## config.mk

```make
export PLATFORM = asap7
export DESIGN_NAME = bus_arbiter_4
export DESIGN_NICKNAME = d
export VERILOG_FILES = /design/src/rtl/bus_arb_pkg.sv /design/src/rtl/bus_arb_rr_pick.sv /design/src/rtl/mux_4to1.sv /design/src/rtl/bus_arbiter_4.sv
export SDC_FILE = /design/constraint.sdc
export NUM_CORES = 1
export LEC_CHECK = 0
export ABC_AREA = 1
export BUFFER_PORTS_ARGS = -buffer_cell BUFx2_ASAP7_75t_R
export CAP_MARGIN = 10
export CORE_UTILIZATION = 53
export CORNER = TC
export DETAILED_ROUTE_END_ITERATION = 6
export PLACE_DENSITY_LB_ADDON = 0.05
export SLEW_MARGIN = 20
export SYNTH_ARGS = -nofsm -noshare
export SYNTH_HDL_FRONTEND = slang
export SYNTH_SLANG_ARGS = --single-unit
export TNS_END_PERCENT = 1
```

## constraint.sdc

```tcl
# times in ps, capacitances in fF
create_clock -name Clk -period 780 [get_ports Clk]
set_input_delay 78 -clock Clk [delete_from_list [all_inputs] [get_ports Clk]]
set_output_delay 78 -clock Clk [all_outputs]
set_load 5 [all_outputs]
```

## src/rtl/bus_arb_pkg.sv

```systemverilog
// Shared definitions for the 4-way round-robin bus arbiter.
// Exports: NUM_REQ, bus_arb_state_t {IDLE, OWN}, rr_next(req, ptr) -> winner index.
// rr_next is pure combinational logic; no ports or clocking here.
package bus_arb_pkg;

  localparam int NUM_REQ = 4;

  typedef enum logic {
    IDLE = 1'b0,
    OWN  = 1'b1
  } bus_arb_state_t;

  // Search ptr+1, ptr+2, ptr+3, ptr (mod 4). Walking from the farthest
  // candidate back to the nearest lets the nearest requester overwrite last.
  // Returns ptr when nothing is requesting; callers qualify with |req.
  function automatic logic [1:0] rr_next(input logic [NUM_REQ-1:0] req,
                                         input logic [1:0]         ptr);
    logic [1:0] idx;
    rr_next = ptr;
    for (int k = NUM_REQ; k >= 1; k--) begin
      idx = ptr + 2'(k);
      if (req[idx]) rr_next = idx;
    end
  endfunction

endpackage

```

## src/rtl/bus_arb_rr_pick.sv

```systemverilog
// Combinational round-robin picker for the bus arbiter.
// Ports: req (per-requester request), ptr (last owner) -> winner, any_req.
// Zero latency; winner is only meaningful while any_req is high.
module bus_arb_rr_pick
  import bus_arb_pkg::*;
(
  input  logic [NUM_REQ-1:0] req,
  input  logic [1:0]         ptr,
  output logic [1:0]         winner,
  output logic               any_req
);

  assign winner  = rr_next(req, ptr);
  assign any_req = |req;

endmodule

```

## src/rtl/mux_4to1.sv

```systemverilog
// 16-bit 4:1 data mux driving the shared internal bus.
// Ports: D0..D3 data inputs, S select, Y selected word.
// Purely combinational; no clock, no backpressure.
module mux_4to1 (
  input  logic [15:0] D0,
  input  logic [15:0] D1,
  input  logic [15:0] D2,
  input  logic [15:0] D3,
  input  logic [1:0]  S,
  output logic [15:0] Y
);

  always_comb begin
    Y = D0;
    case (S)
      2'd0:    Y = D0;
      2'd1:    Y = D1;
      2'd2:    Y = D2;
      default: Y = D3;
    endcase
  end

endmodule

```

## src/rtl/bus_arbiter_4.sv

```systemverilog
// Round-robin arbiter/sequencer for the shared 16-bit bus: one owner at a time,
// drives the mux select and registers each transferred beat onto bus_out.
// Ports: Clk, Reset (sync, active-low), req/last/din0..3 in; gnt, sel, bus_valid,
// bus_out, busy, timeout out. Grant 1 cycle after req; data 1 cycle after beat.
// Optional macro BUS_ARB_TIMEOUT_EN: revoke ownership after MAX_HOLD beats when
// another requester waits (timeout pulse); when undefined, timeout is tied to 0.
module bus_arbiter_4
  import bus_arb_pkg::*;
#(
  parameter int unsigned MAX_HOLD = 8
) (
  input  logic        Clk,
  input  logic        Reset,
  input  logic [3:0]  req,
  input  logic [3:0]  last,
  input  logic [15:0] din0,
  input  logic [15:0] din1,
  input  logic [15:0] din2,
  input  logic [15:0] din3,
  output logic [3:0]  gnt,
  output logic [1:0]  sel,
  output logic        bus_valid,
  output logic [15:0] bus_out,
  output logic        busy,
  output logic        timeout
);

  if (MAX_HOLD < 1 || MAX_HOLD > 255) begin : g_bad_max_hold
    $error("bus_arbiter_4: MAX_HOLD must be in 1..255");
  end

  bus_arb_state_t state_q, state_d;
  logic [3:0]     gnt_q, gnt_d;
  logic [1:0]     sel_q, sel_d;
  logic [1:0]     ptr_q, ptr_d;
  logic           valid_q, valid_d;
  logic [15:0]    data_q, data_d;
  logic           tmo_q, tmo_d;
  logic [1:0]     winner;
  logic           any_req;
  logic [15:0]    mux_y;

  bus_arb_rr_pick u_pick (
    .req     (req),
    .ptr     (ptr_q),
    .winner  (winner),
    .any_req (any_req)
  );

  mux_4to1 u_mux (
    .D0 (din0),
    .D1 (din1),
    .D2 (din2),
    .D3 (din3),
    .S  (sel_q),
    .Y  (mux_y)
  );

`ifdef BUS_ARB_TIMEOUT_EN
  localparam logic [8:0] HOLD9 = 9'(MAX_HOLD);

  logic [7:0] cnt_q, cnt_d;
  logic [8:0] beats_now;
  logic       other_req;

  // Beats including the one on this edge; 9 bits so 255+1 cannot wrap.
  assign beats_now = {1'b0, cnt_q} + 9'd1;
  assign other_req = |(req & ~gnt_q);
`endif

  always_comb begin
    state_d = state_q;
    gnt_d   = gnt_q;
    sel_d   = sel_q;
    ptr_d   = ptr_q;
    valid_d = 1'b0;
    data_d  = data_q;
    tmo_d   = 1'b0;
`ifdef BUS_ARB_TIMEOUT_EN
    cnt_d   = cnt_q;
`endif
    case (state_q)
      IDLE: begin
        if (any_req) begin
          state_d = OWN;
          gnt_d   = 4'b0001 << winner;
          sel_d   = winner;
          ptr_d   = winner;
`ifdef BUS_ARB_TIMEOUT_EN
          cnt_d   = '0;
`endif
        end
      end
      OWN: begin
        if (!req[sel_q]) begin
          // Owner withdrew: release without capturing.
          state_d = IDLE;
          gnt_d   = '0;
        end else begin
          valid_d = 1'b1;
          data_d  = mux_y;
          if (last[sel_q]) begin
            state_d = IDLE;
            gnt_d   = '0;
          end
`ifdef BUS_ARB_TIMEOUT_EN
          // ptr already names this owner, so it is searched last next time.
          else if (beats_now >= HOLD9 && other_req) begin
            state_d = IDLE;
            gnt_d   = '0;
            tmo_d   = 1'b1;
          end else begin
            cnt_d = (beats_now >= HOLD9) ? HOLD9[7:0] : beats_now[7:0];
          end
`endif
        end
      end
      default: begin
        state_d = IDLE;
        gnt_d   = '0;
      end
    endcase
  end

  always_ff @(posedge Clk) begin
    if (!Reset) begin
      state_q <= IDLE;
      gnt_q   <= '0;
      sel_q   <= '0;
      ptr_q   <= 2'd3;
      valid_q <= 1'b0;
      data_q  <= '0;
      tmo_q   <= 1'b0;
`ifdef BUS_ARB_TIMEOUT_EN
      cnt_q   <= '0;
`endif
    end else begin
      state_q <= state_d;
      gnt_q   <= gnt_d;
      sel_q   <= sel_d;
      ptr_q   <= ptr_d;
      valid_q <= valid_d;
      data_q  <= data_d;
      tmo_q   <= tmo_d;
`ifdef BUS_ARB_TIMEOUT_EN
      cnt_q   <= cnt_d;
`endif
    end
  end

  assign gnt       = gnt_q;
  assign sel       = sel_q;
  assign bus_valid = valid_q;
  assign bus_out   = data_q;
  assign busy      = (state_q == OWN);
  assign timeout   = tmo_q;

endmodule

```

Yosys cells after proc, flatten, opt, wreduce, memory -nomap -nowiden
Cells that the tools add are included.
Word-level totals
  latch bits: 0
  memories: 0
  RAM bits: 0
  memory bits (read-only): 0
  input port bits: 74
  bits in registers: 26
  word-level logic and storage cells: 48
Cells by class
  bitwise gates (word level): 1
  divide/modulo/power cells: 0
  multiplexer cells: 23
  $lt $le $gt $ge: 4
  reduce and logical (&&, ||, !) cells: 6
  shift-type cells: 1
  eq/ne operators: 4
  add/subtract/negate cells: 3
  $mul: 0
Operators with widths (number)
  16-bit case mux with 3 select lines: 1
  2-bit by 3-bit less-than comparator with 1-bit output, second input constant: 4
  4-bit 2-to-1 mux: 3
  1-bit binary-select mux with 2-bit select: 5
  1-bit 2-to-1 mux: 9
  4-bit case mux with 2 select lines: 1
  2-bit AND reduction: 4
  2-bit 2-to-1 mux: 3
  2-bit adder, second input constant: 2
  4-bit OR reduction: 1
  1-bit by 2-bit << shifter with 4-bit output, first input constant: 1
  3-bit by 2-bit inequality test with 1-bit output, second input constant: 1
  2-bit by 1-bit adder with 2-bit output, second input constant: 1
  2-bit by 1-bit == test with 1-bit output, second input constant: 1
  2-bit == test, second input constant: 1
  2-bit logical NOT: 1
  2-bit inequality test, second input constant: 1
  1-bit case mux with 2 select lines: 1
  1-bit inverter: 1

Depth between registers and ports, before layout
Gate-level depths: netlist of the first run.
  depth in word-level cells: 9
  gate-level depth with buffers: 10

By module
A second synthesis of the first run with hierarchy kept.
Unflattened totals
  cell total of the unflattened synthesis: 346
  area, all modules: 38.579 um^2
By module, submodules not included
  bus_arbiter_4: cells each 143, instances 1, area an instance 17.715 um^2, seq. area each 7.582 um^2
  mux_4to1: cells each 174, instances 1, area an instance 17.686 um^2, seq. area each 0.000 um^2
  bus_arb_rr_pick: cells each 29, instances 1, area an instance 3.178 um^2, seq. area each 0.000 um^2

Worst setup path after synthesis of the first run
Ideal clock, no wire load.
  path type: register -> register
  start: register sel_q[0], in the netlist sel[0]
  end: register gnt_q[0], in the netlist gnt[0]
  path buffers: 2
  arrival time: 253.8 ps
  path slack: 504.5 ps
  library setup time: 21.6 ps
  cell stages (with the launch flop): 11
  clock period less this slack: 275.5 ps
  path through: DFFHQNx1 -> BUFx6f -> INVx4 -> NAND2x1 -> OAI22x1 -> OAI21x1 -> BUFx6f -> OAI21x1 -> NOR2x1 -> NAND3x1 -> AOI21x1
On the way
  word-level cells in the longest chain between the ends: 4
  elaborated cells between the ends (all ways): 8
  those cells by class: eq/ne: 1; mux: 6; reduce/logical: 1
RTL lines
  start, declared: line bus_arbiter_4.sv:34  | logic [1:0] sel_q, sel_d;
  start signal, assigned: line bus_arbiter_4.sv:140  | sel_q <= sel_d;
  1-bit binary-select mux with 2-bit select (on tied branches): line bus_arbiter_4.sv:95, bus_arbiter_4.sv:102
  1-bit 2-to-1 mux (on tied branches): line bus_arbiter_4.sv:95, bus_arbiter_4.sv:102
  4-bit 2-to-1 mux or 3-bit by 2-bit inequality test with 1-bit output (tied branches)
  4-bit case mux with 2 select lines or 2-bit AND reduction (tied branches)
  end signal, assigned: line bus_arbiter_4.sv:139  | gnt_q <= gnt_d;
  end, declared: line bus_arbiter_4.sv:33  | logic [3:0] gnt_q, gnt_d;
Several ways; a longest one is shown, not always the timed one. The select of a mux whose other input is x is not followed.
A chain may end at the register's enable or synchronous reset.

Final worst setup path of the first run
  start: register sel_q[0], in the netlist sel[0]
  end: register data_q[13], in the netlist bus_out[13]
On the way
  word-level cells in the longest chain between the ends: 3
  elaborated cells between the ends (all ways): 7
  those cells by class: eq/ne: 2; mux: 3; reduce/logical: 2
RTL lines
  1-bit binary-select mux with 2-bit select: line bus_arbiter_4.sv:95  | if (!req[sel_q]) begin
  1-bit 2-to-1 mux (implied by the code): line bus_arbiter_4.sv:95
  2-bit AND reduction (no source line)
  end signal, assigned: line bus_arbiter_4.sv:143  | data_q <= data_d;
  end, declared: line bus_arbiter_4.sv:37  | logic [15:0] data_q, data_d;
Several ways; a longest one is shown, not always the timed one. The select of a mux whose other input is x is not followed.

==> reports/metrics.yaml, run 1 <==
timing:
  finalSetupTns_ps: 0
  worst_slew_pin_slew_ps: 199
  max_freq_mhz: 2050
  finalCriticalPeriod_ps: 488
  setup_viol: 0
  relSlewSlack: 0.380
  period_share: 0.625
  rsz0062_at_grt: "no"
  skew_ps: 5.34
  hold_viol: 0
  maxSlewViolCount: 0
pwr:
  peakVddDrop_uv: 1410
  pwr_density_cell_mw_per_mm2: 7060
  p_leak_nw: 29.4
clock_network:
  clk_pin_slew_ps: 49
  cts_tree: "built"
  insertion_delay_ps: 52
  clockBufferDepth: 2
  cts_hold_buf: 0
  cts-root-buf: "BUFx2"
  cts_made_buffers: 3
  htreeDepth: 1
  post-cts-setup-buffers: 0
  cts-resized-gates: 0
  numClockSinks: 26
logic_synthesis:
  syn_area_um2: 29.5
  ys_seq_elements: 26
  netlist_top_cells_area: "DFFHQNx1 26%, INVx1 9.8%, NAND2x1 9.2%"
  ys_async_sr_fraction: 0
  ys_seq_area_frac: 0.257
  yosysWarningCount: 1
  yosysTopAreaCell: "DFFHQNx1"
  synth.most_common_cell: "INVx1"
  synth_cells: 269
  syn_nets: 343
  syn-mean-instance-area_um2: 0.110
  yosysTopAreaCellShare: 0.257
  synth.distinct_cells: 31
  synthFlopType: "DFFHQNx1"
  synth_commonest_cells: "66 x INVx1, 31 x NAND2x1, 26 x DFFHQNx1, 20 x NOR2x1, 15 x AOI21x1"
critical_path:
  critPathSlowestCell: "INVx1"
  worstPathRequired_ps: 817
  path_cells: "NAND2x1 -> OAI22x1 -> OAI21x1 -> INVx1 -> AND3x1 -> AOI211x1"
  critical_path.max_stage_delay_ps: 111
  cp.arrival_ps: 525
  cp_top_family: "simple AND/OR/NAND/NOR gates"
  path_class: "reg2reg"
  cp_max_fo: 20
  cp_num_buf_inv: 1
  end_kind: "flop"
  cp-start-kind: "flop"
place:
  gp_congestion: 0.546
  place_inst: 406
  io_buffers: 97
  dpl.hpwl_um: 526
  placed_area_um2: 36.9
route:
  drtIter0Drc: 33
  wl_um: 635
  dr.pass1.iters: 3
  drc: 0
  avgRoutedWirePerCell_um: 1.55
  vias: 2424
  viasPerCell: 5.91
  detail-route-antenna-nets: 0
finish:
  drive_above_1_share: 0.388
  final_util: 0.690
  area_delta_synth_final_pct: 26.0
  nets: 431
  antennaDiodeCount: 0
  stdcell_count: 410
  fin_area_um2: 37.2
flow_run:
  drv_cap: 0
grt:
  grt_use_total: 0.0888
  grt_max_degree: 22
  grt.overflow.total: 0
  grt_pass1_wl_um: 1020
  grt_pass1_vias: 2459
floorplanning:
  chipHeight_um: 9.47
  die_area_um2: 89.6
  row_count: 27
  io_pins: 99
  start_util: 0.548
  dieWidth_um: 9.47
  core_area_um2: 53.9
min_path:
  hp-class: "in2reg"
run_status:
  status: "complete, no violations"
-- kinds of logic (layout without fill, tap and decap cells) --
logic type             Yosys count  count (layout)  synth area share
AND/OR/NAND/NOR                 70              70             0.220
other                            1               1           0.00148
AO/OA/AOI/OAI                   85              85             0.352
XOR/XNOR                         4               4            0.0217
buffers and inverters           83             170             0.148
flip-flops                      26              26             0.257
-- where the power goes --
part / internal [mW] / leakage, nW / switching (mW) / total (mW)
Combinational: 0.0698 / 23.3 / 0.102 / 0.171
Sequential: 0.0609 / 5.82 / 0.0130 / 0.0738
Clock: 0.00458 / 0.281 / 0.0130 / 0.0175
-- metrics by stage --
step           hold slack, ps  power, mW  setup slack, ps
2_1_floorplan            56.5      0.224              505
3_3_place_gp             58.5      0.247              306
3_5_place_dp             58.0      0.248              299
4_1_cts                  41.2      0.263              291
5_1_grt                  39.4      0.273              270
6_report                 40.3      0.263              292
-- layout by cell type, fill, tap and decap left out, drive strengths merged --
| cell | netlist | routed |
|---|---|---|
| OA22 | 7 | 7 |
| AOI221 | 1 | 1 |
| AOI21 | 15 | 15 |
| AND3 | 6 | 6 |
| OAI21 | 12 | 12 |
| XOR2 | 3 | 3 |
| INV | 69 | 70 |
| AO22 | 2 | 2 |
| XNOR2 | 1 | 1 |
| OR4 | 1 | 1 |
| OA21 | 10 | 10 |
| OA211 | 8 | 8 |
| NAND3 | 4 | 4 |
| OR2 | 1 | 1 |
| BUF | 14 | 100 |
| OAI22 | 4 | 4 |
| AOI211 | 7 | 7 |
| AND4 | 1 | 1 |
| AO21 | 13 | 13 |
| AOI22 | 6 | 6 |
| OR3 | 2 | 2 |
| TIELO | 1 | 1 |
| DFFHQN | 26 | 26 |
| AND2 | 3 | 3 |
| NOR2 | 21 | 21 |
| NAND2 | 31 | 31 |
-- metal layers --
| layer | wire, um | vias up | track usage |
|---|---|---|---|
| M1 | - | 1032 | - |
| M2 | 229 | 1171 | 0.183 |
| M3 | 271 | 158 | 0.159 |
| M4 | 80 | 63 | 0.0523 |
| M5 | 54 | 0 | 0.0445 |
| M6 | 0 | 0 | 0 |
| M7 | 0 | - | 0 |
-- final cells by class --
cell class	count	area, um2
multi-input cells	159	17.6
fillers	296	16.7
flip-flops and latches	26	7.58
repair buffers	97	7.07
inverters	69	3.09
well taps	54	1.57
clock buffers	3	0.219
clock inverters	1	0.0729
tie cells	1	0.0437
-- path summary, 6_finish.rpt --
check / cells past startpoint / slack [ps] / endpoint / from
max: 6 / 292 / bus_out[13]$_SDFFE_PN0P_ / sel[0]$_SDFFE_PN0P_
min: 2 / 40 / busy$_SDFF_PN0_ / Reset
max reg2reg: 6 / 292 / bus_out[13]$_SDFFE_PN0P_ / sel[0]$_SDFFE_PN0P_
min reg2reg: 1 / 58 / bus_out[12]$_SDFFE_PN0P_ / bus_out[12]$_SDFFE_PN0P_
-- registers in the layout (all words and copies together), names as in the netlist --
register and flops:
busy 1, sel 2, gnt 4, ptr_q 2, bus_valid 1, bus_out 16
No activity file was read; power rests on OpenSTA's default activity.
==> inputs of run 2 (changes only) <==
CORE_UTILIZATION = 45   (was 53)
clock period = 430 ps   (was 780 ps; I/O delays follow)
==> run 2 against run 1 <==
  * Die area rose by 14%
  * Sequential cell count did not move
  * Maximum frequency rose by 32%
  * Combinational power rose by 84%
  * Hold slack got worse by 34 ps
  * Via count fell by 1.4%
==> reports/metrics.yaml, run 2 (synthesis results as in run 1) <==
pwr:
  p_int_uw: 252
  p_sw_uw: 230
  p_seq_frac: 0.277
  clkPwrFrac: 0.070
  pwr_density_cell_mw_per_mm2: 12800
  peakVddDrop_uv: 3070
  p_leak_nw: 30.1
  p_comb_frac: 0.653
  netSwitchingFraction: 0.477
timing:
  finalSetupTns_ps: 0
  maxSlewViolCount: 0
  skew_ps: 6.41
  rsz0062_at_grt: "no"
  whs_ps: 6.19
  period_share: 0.859
  finalCriticalPeriod_ps: 369
  max_freq_mhz: 2710
  worst_slew_pin_slew_ps: 198
  setup_viol: 0
  relSlewSlack: 0.381
  hold_viol: 0
clock_network:
  htreeDepth: 1
  cts-resized-gates: 0
  clk_pin_slew_ps: 47
  clockBufferDepth: 2
  cts-root-buf: "BUFx2"
  cts_hold_buf: 0
  insertion_delay_ps: 53
  post-cts-setup-buffers: 0
  cts_made_buffers: 3
  numClockSinks: 26
  cts_tree: "built"
route:
  drtIter0Drc: 17
  m2Wirelength_um: 221
  wl_m3_um: 275
  avgRoutedWirePerCell_um: 1.53
  dr.pass1.iters: 3
  viasPerCell: 5.72
  m4_length_um: 80
  vias: 2390
  drc: 0
  wl_um: 638
  detail-route-antenna-nets: 0
floorplanning:
  die_area_um2: 102
  io_pins: 99
  chipHeight_um: 10.1
  start_util: 0.469
  dieWidth_um: 10.1
  row_count: 29
  core_area_um2: 63.0
grt:
  grt_max_degree: 22
  grt_use_total: 0.0791
  grt.overflow.total: 0
  grt_pass1_vias: 2399
  grt_pass1_wl_um: 1020
critical_path:
  cp.arrival_ps: 404
  cp_max_fo: 16
  worstPathRequired_ps: 465
  r2r_setup_slack_ps: 61
  path_cells: "INVx4 -> NAND2x1 -> OAI22x1 -> OAI21x1 -> INVx1 -> AND3x1 -> AOI211x1"
  end_kind: "flop"
  critPathSlowestCell: "DFFHQNx1"
  critical_path.max_stage_delay_ps: 101
  cp_num_buf_inv: 2
  cp_top_family: "flip-flops"
  cp-start-kind: "flop"
  path_class: "reg2reg"
flow_run:
  drv_cap: 0
finish:
  final_common_cell: "BUFx2"
  largest_register_ffs: 16
  stdcell_count: 418
  final_cell_mix: "100 x BUFx2, 66 x INVx1, 31 x NAND2x1"
  area_delta_synth_final_pct: 27.7
  drive_above_1_share: 0.394
  nets: 435
  antennaDiodeCount: 0
place:
  place_inst: 414
  gp_congestion: 0.531
  io_buffers: 97
  dpl.hpwl_um: 543
run_status:
  status: "complete, no violations"
min_path:
  hp-class: "in2reg"
-- run 2: final timing paths --
kind	cells after the start	startpoint	endpoint
max	7	sel[0]$_SDFFE_PN0P_	bus_out[12]$_SDFFE_PN0P_
min	2	Reset	busy$_SDFF_PN0_
max reg2reg	7	sel[0]$_SDFFE_PN0P_	bus_out[12]$_SDFFE_PN0P_
min reg2reg	1	bus_out[9]$_SDFFE_PN0P_	bus_out[9]$_SDFFE_PN0P_
-- run 2: area by class of cell --
| cell class | count | area (um2) |
|---|---|---|
| fillers | 402 | 25.3 |
| well taps | 58 | 1.69 |
| flip-flops and latches | 26 | 7.58 |
| clock buffers | 4 | 0.335 |
| repair buffers | 101 | 7.42 |
| inverters | 69 | 3.09 |
| tie cells | 1 | 0.0437 |
| multi-input cells | 159 | 17.6 |
-- run 2: power groups by stage --
| stage | clock (mW) | combinational (mW) | sequential, mW |
|---|---|---|---|
| 6_report | 0.0338 | 0.315 | 0.134 |
| 3_5_place_dp | 0 | 0.317 | 0.138 |
| 2_1_floorplan | 0 | 0.284 | 0.123 |
| 3_3_place_gp | 0 | 0.317 | 0.138 |
| 4_1_cts | 0.0342 | 0.318 | 0.134 |
| 5_1_grt | 0.0362 | 0.331 | 0.135 |
-- run 2: routing by layer --
layer | part of all wire | GRT usage
M2 | 0.35 | 0.150
M4 | 0.13 | 0.0552
M7 | 0 | 0
M5 | 0.097 | 0.0427
M6 | 0 | 0
M3 | 0.43 | 0.145
-- run 2: per-stage QoR --
step / power, mW / setup WS (ps) / util / area, um2
after floorplan: 0.407 / 155 / - / 29.5
after global placement: 0.454 / 82.4 / 0.593 / 37.4
after detailed placement: 0.455 / 75.0 / 0.593 / 37.4
after CTS: 0.486 / 60.9 / 0.599 / 37.7
after global routing: 0.503 / 43.6 / 0.599 / 37.7
final: 0.482 / 60.8 / 0.599 / 37.7
==> inputs of run 3 (changes only) <==
CORE_UTILIZATION = 50   (was 45)
clock period = 350 ps   (was 430 ps; I/O delays follow)
==> run 3 against run 2 <==
  * Core utilization rose by 5.9 points
  * Sequential power is 19% higher
  * Clock skew fell by 1.1 ps
  * Total power increased by 24%
  * Via count grew 3.8%
  * Sequential cell count did not move
  * Register-to-register slack worse by 45 ps
  * Clock-buffer cell count decreased by 1
  * Wire length is 4.5% higher
  * Maximum frequency rose by 10%
  * First-iteration DRC count increased to 2.9 times the previous value
  * Critical path depth up 2
  * Highest routed layer unchanged
==> reports/metrics.yaml, run 3 (synthesis results as in run 1) <==
grt:
  grt_use_total: 0.0900
  grt_pass1_vias: 2545
  grt_max_degree: 22
  grt.overflow.total: 0
  grt_pass1_wl_um: 1030
timing:
  relSlewSlack: 0.373
  finalSetupTns_ps: 0
  max_freq_mhz: 2990
  maxSlewViolCount: 0
  whs_ps: 10.6
  rsz0062_at_grt: "no"
  skew_ps: 5.36
  setup_viol: 0
  worst_slew_pin_slew_ps: 201
  period_share: 0.956
  finalCriticalPeriod_ps: 335
  hold_viol: 0
critical_path:
  cp-start-kind: "flop"
  end_kind: "flop"
  cp.arrival_ps: 371
  r2r_setup_slack_ps: 15
  path_class: "reg2reg"
  cp_max_fo: 7
  worstPathRequired_ps: 386
finish:
  nets: 438
  drive_above_1_share: 0.399
  n_fill_cell: 368
  final_util: 0.658
  antennaDiodeCount: 0
  largest_register_ffs: 16
  final_common_cell: "BUFx2"
  multi_input_area_um2: 17.6
  final_cell_mix: "101 x BUFx2, 66 x INVx1, 31 x NAND2x1"
  seq_area_um2: 7.58
  fin_area_um2: 37.9
  area_delta_synth_final_pct: 28.2
floorplanning:
  row_count: 28
  dieWidth_um: 9.69
  io_pins: 99
  die_area_um2: 93.8
  chipHeight_um: 9.69
  start_util: 0.513
  core_area_um2: 57.6
run_status:
  status: "complete, no violations"
clock_network:
  cts_made_buffers: 3
  clockBufferDepth: 2
  htreeDepth: 1
  clk_pin_slew_ps: 48
  insertion_delay_ps: 52
  cts_tree: "built"
  numClockSinks: 26
  cts-root-buf: "BUFx2"
  post-cts-setup-buffers: 0
place:
  gp_congestion: 0.541
  dpl.hpwl_um: 556
  io_buffers: 97
  placed_area_um2: 37.5
route:
  vias: 2480
  m2Wirelength_um: 235
  m4_length_um: 77
  top_layer_used: "M5"
  avgRoutedWirePerCell_um: 1.59
  wl_m3_um: 296
  viasPerCell: 5.92
  drtIter0Drc: 49
  wl_um: 667
  detail-route-antenna-nets: 0
  dr.pass1.iters: 2
  drc: 0
pwr:
  finalPower_uw: 597
  p_leak_nw: 30.4
  pwr_density_cell_mw_per_mm2: 15800
  peakVddDrop_uv: 3420
min_path:
  hp-class: "in2reg"
flow_run:
  drv_cap: 0
==> run 3: changes by cell type in the layout (fill, tap and decap cells not counted) <==
| cell | delta |
|---|---|
| BUFx3 | +2 |
| INVx3 | +1 |
| BUFx4f | -1 |
| BUFx2 | +1 |
==> run 3: final cells by class <==
class	count	share of cell area
well taps	56	0.0431
repair buffers	104	0.203
multi-input cells	159	0.464
clock inverters	1	0.00193
tie cells	1	0.00116
flip-flops and latches	26	0.200
inverters	69	0.0816
clock buffers	3	0.00578
==> run 3: path summary, 6_finish.rpt <==
path                                 start                  endpoint  depth (start not counted)
setup reg to reg       sel[0]$_SDFFE_PN0P_       gnt[3]$_SDFFE_PN0P_                          9
hold reg to reg   bus_out[12]$_SDFFE_PN0P_  bus_out[12]$_SDFFE_PN0P_                          1
setup / recovery       sel[0]$_SDFFE_PN0P_       gnt[3]$_SDFFE_PN0P_                          9
hold / removal                     din2[6]   bus_out[6]$_SDFFE_PN0P_                          4
==> run 3: worst max-delay path, cell delays in order, from the launching register on <==
cell	delay (ps)
DFFHQNx1	100
INVx4	20
NAND2x1	33
OAI22x1	23
OAI21x1	21
BUFx3	31
OAI21x1	30
NOR2x1	28
NAND3x1	16
AOI21x1	14
==> run 3: stage by stage <==
stage	setup slack, ps	instances
final	15.3	419
after global routing	0.836	419
after CTS	13.0	418
after detailed placement	28.4	414
after global placement	36.0	414
after floorplan	74.5	269
==> run 3: power breakdown <==
group / total, mW / switching, mW / internal, mW
Combinational: 0.400 / 0.238 / 0.163
Sequential: 0.159 / 0.0229 / 0.136
Clock: 0.0385 / 0.0283 / 0.0102
==> run 3: routing by layer <==
layer	global-route usage	up-vias
M1	-	1046
M2	0.175	1231
M3	0.170	138
M4	0.0486	65
M5	0.0488	0
M6	0	0
M7	0	-
==> run 3: repair_timing <==
item / 4_1_cts / 5_1_grt
resized for setup: 0 / 0
hold endpoints to repair: 0 / 2
setup endpoints to repair: 0 / 0
hold buffers: 0 / 1
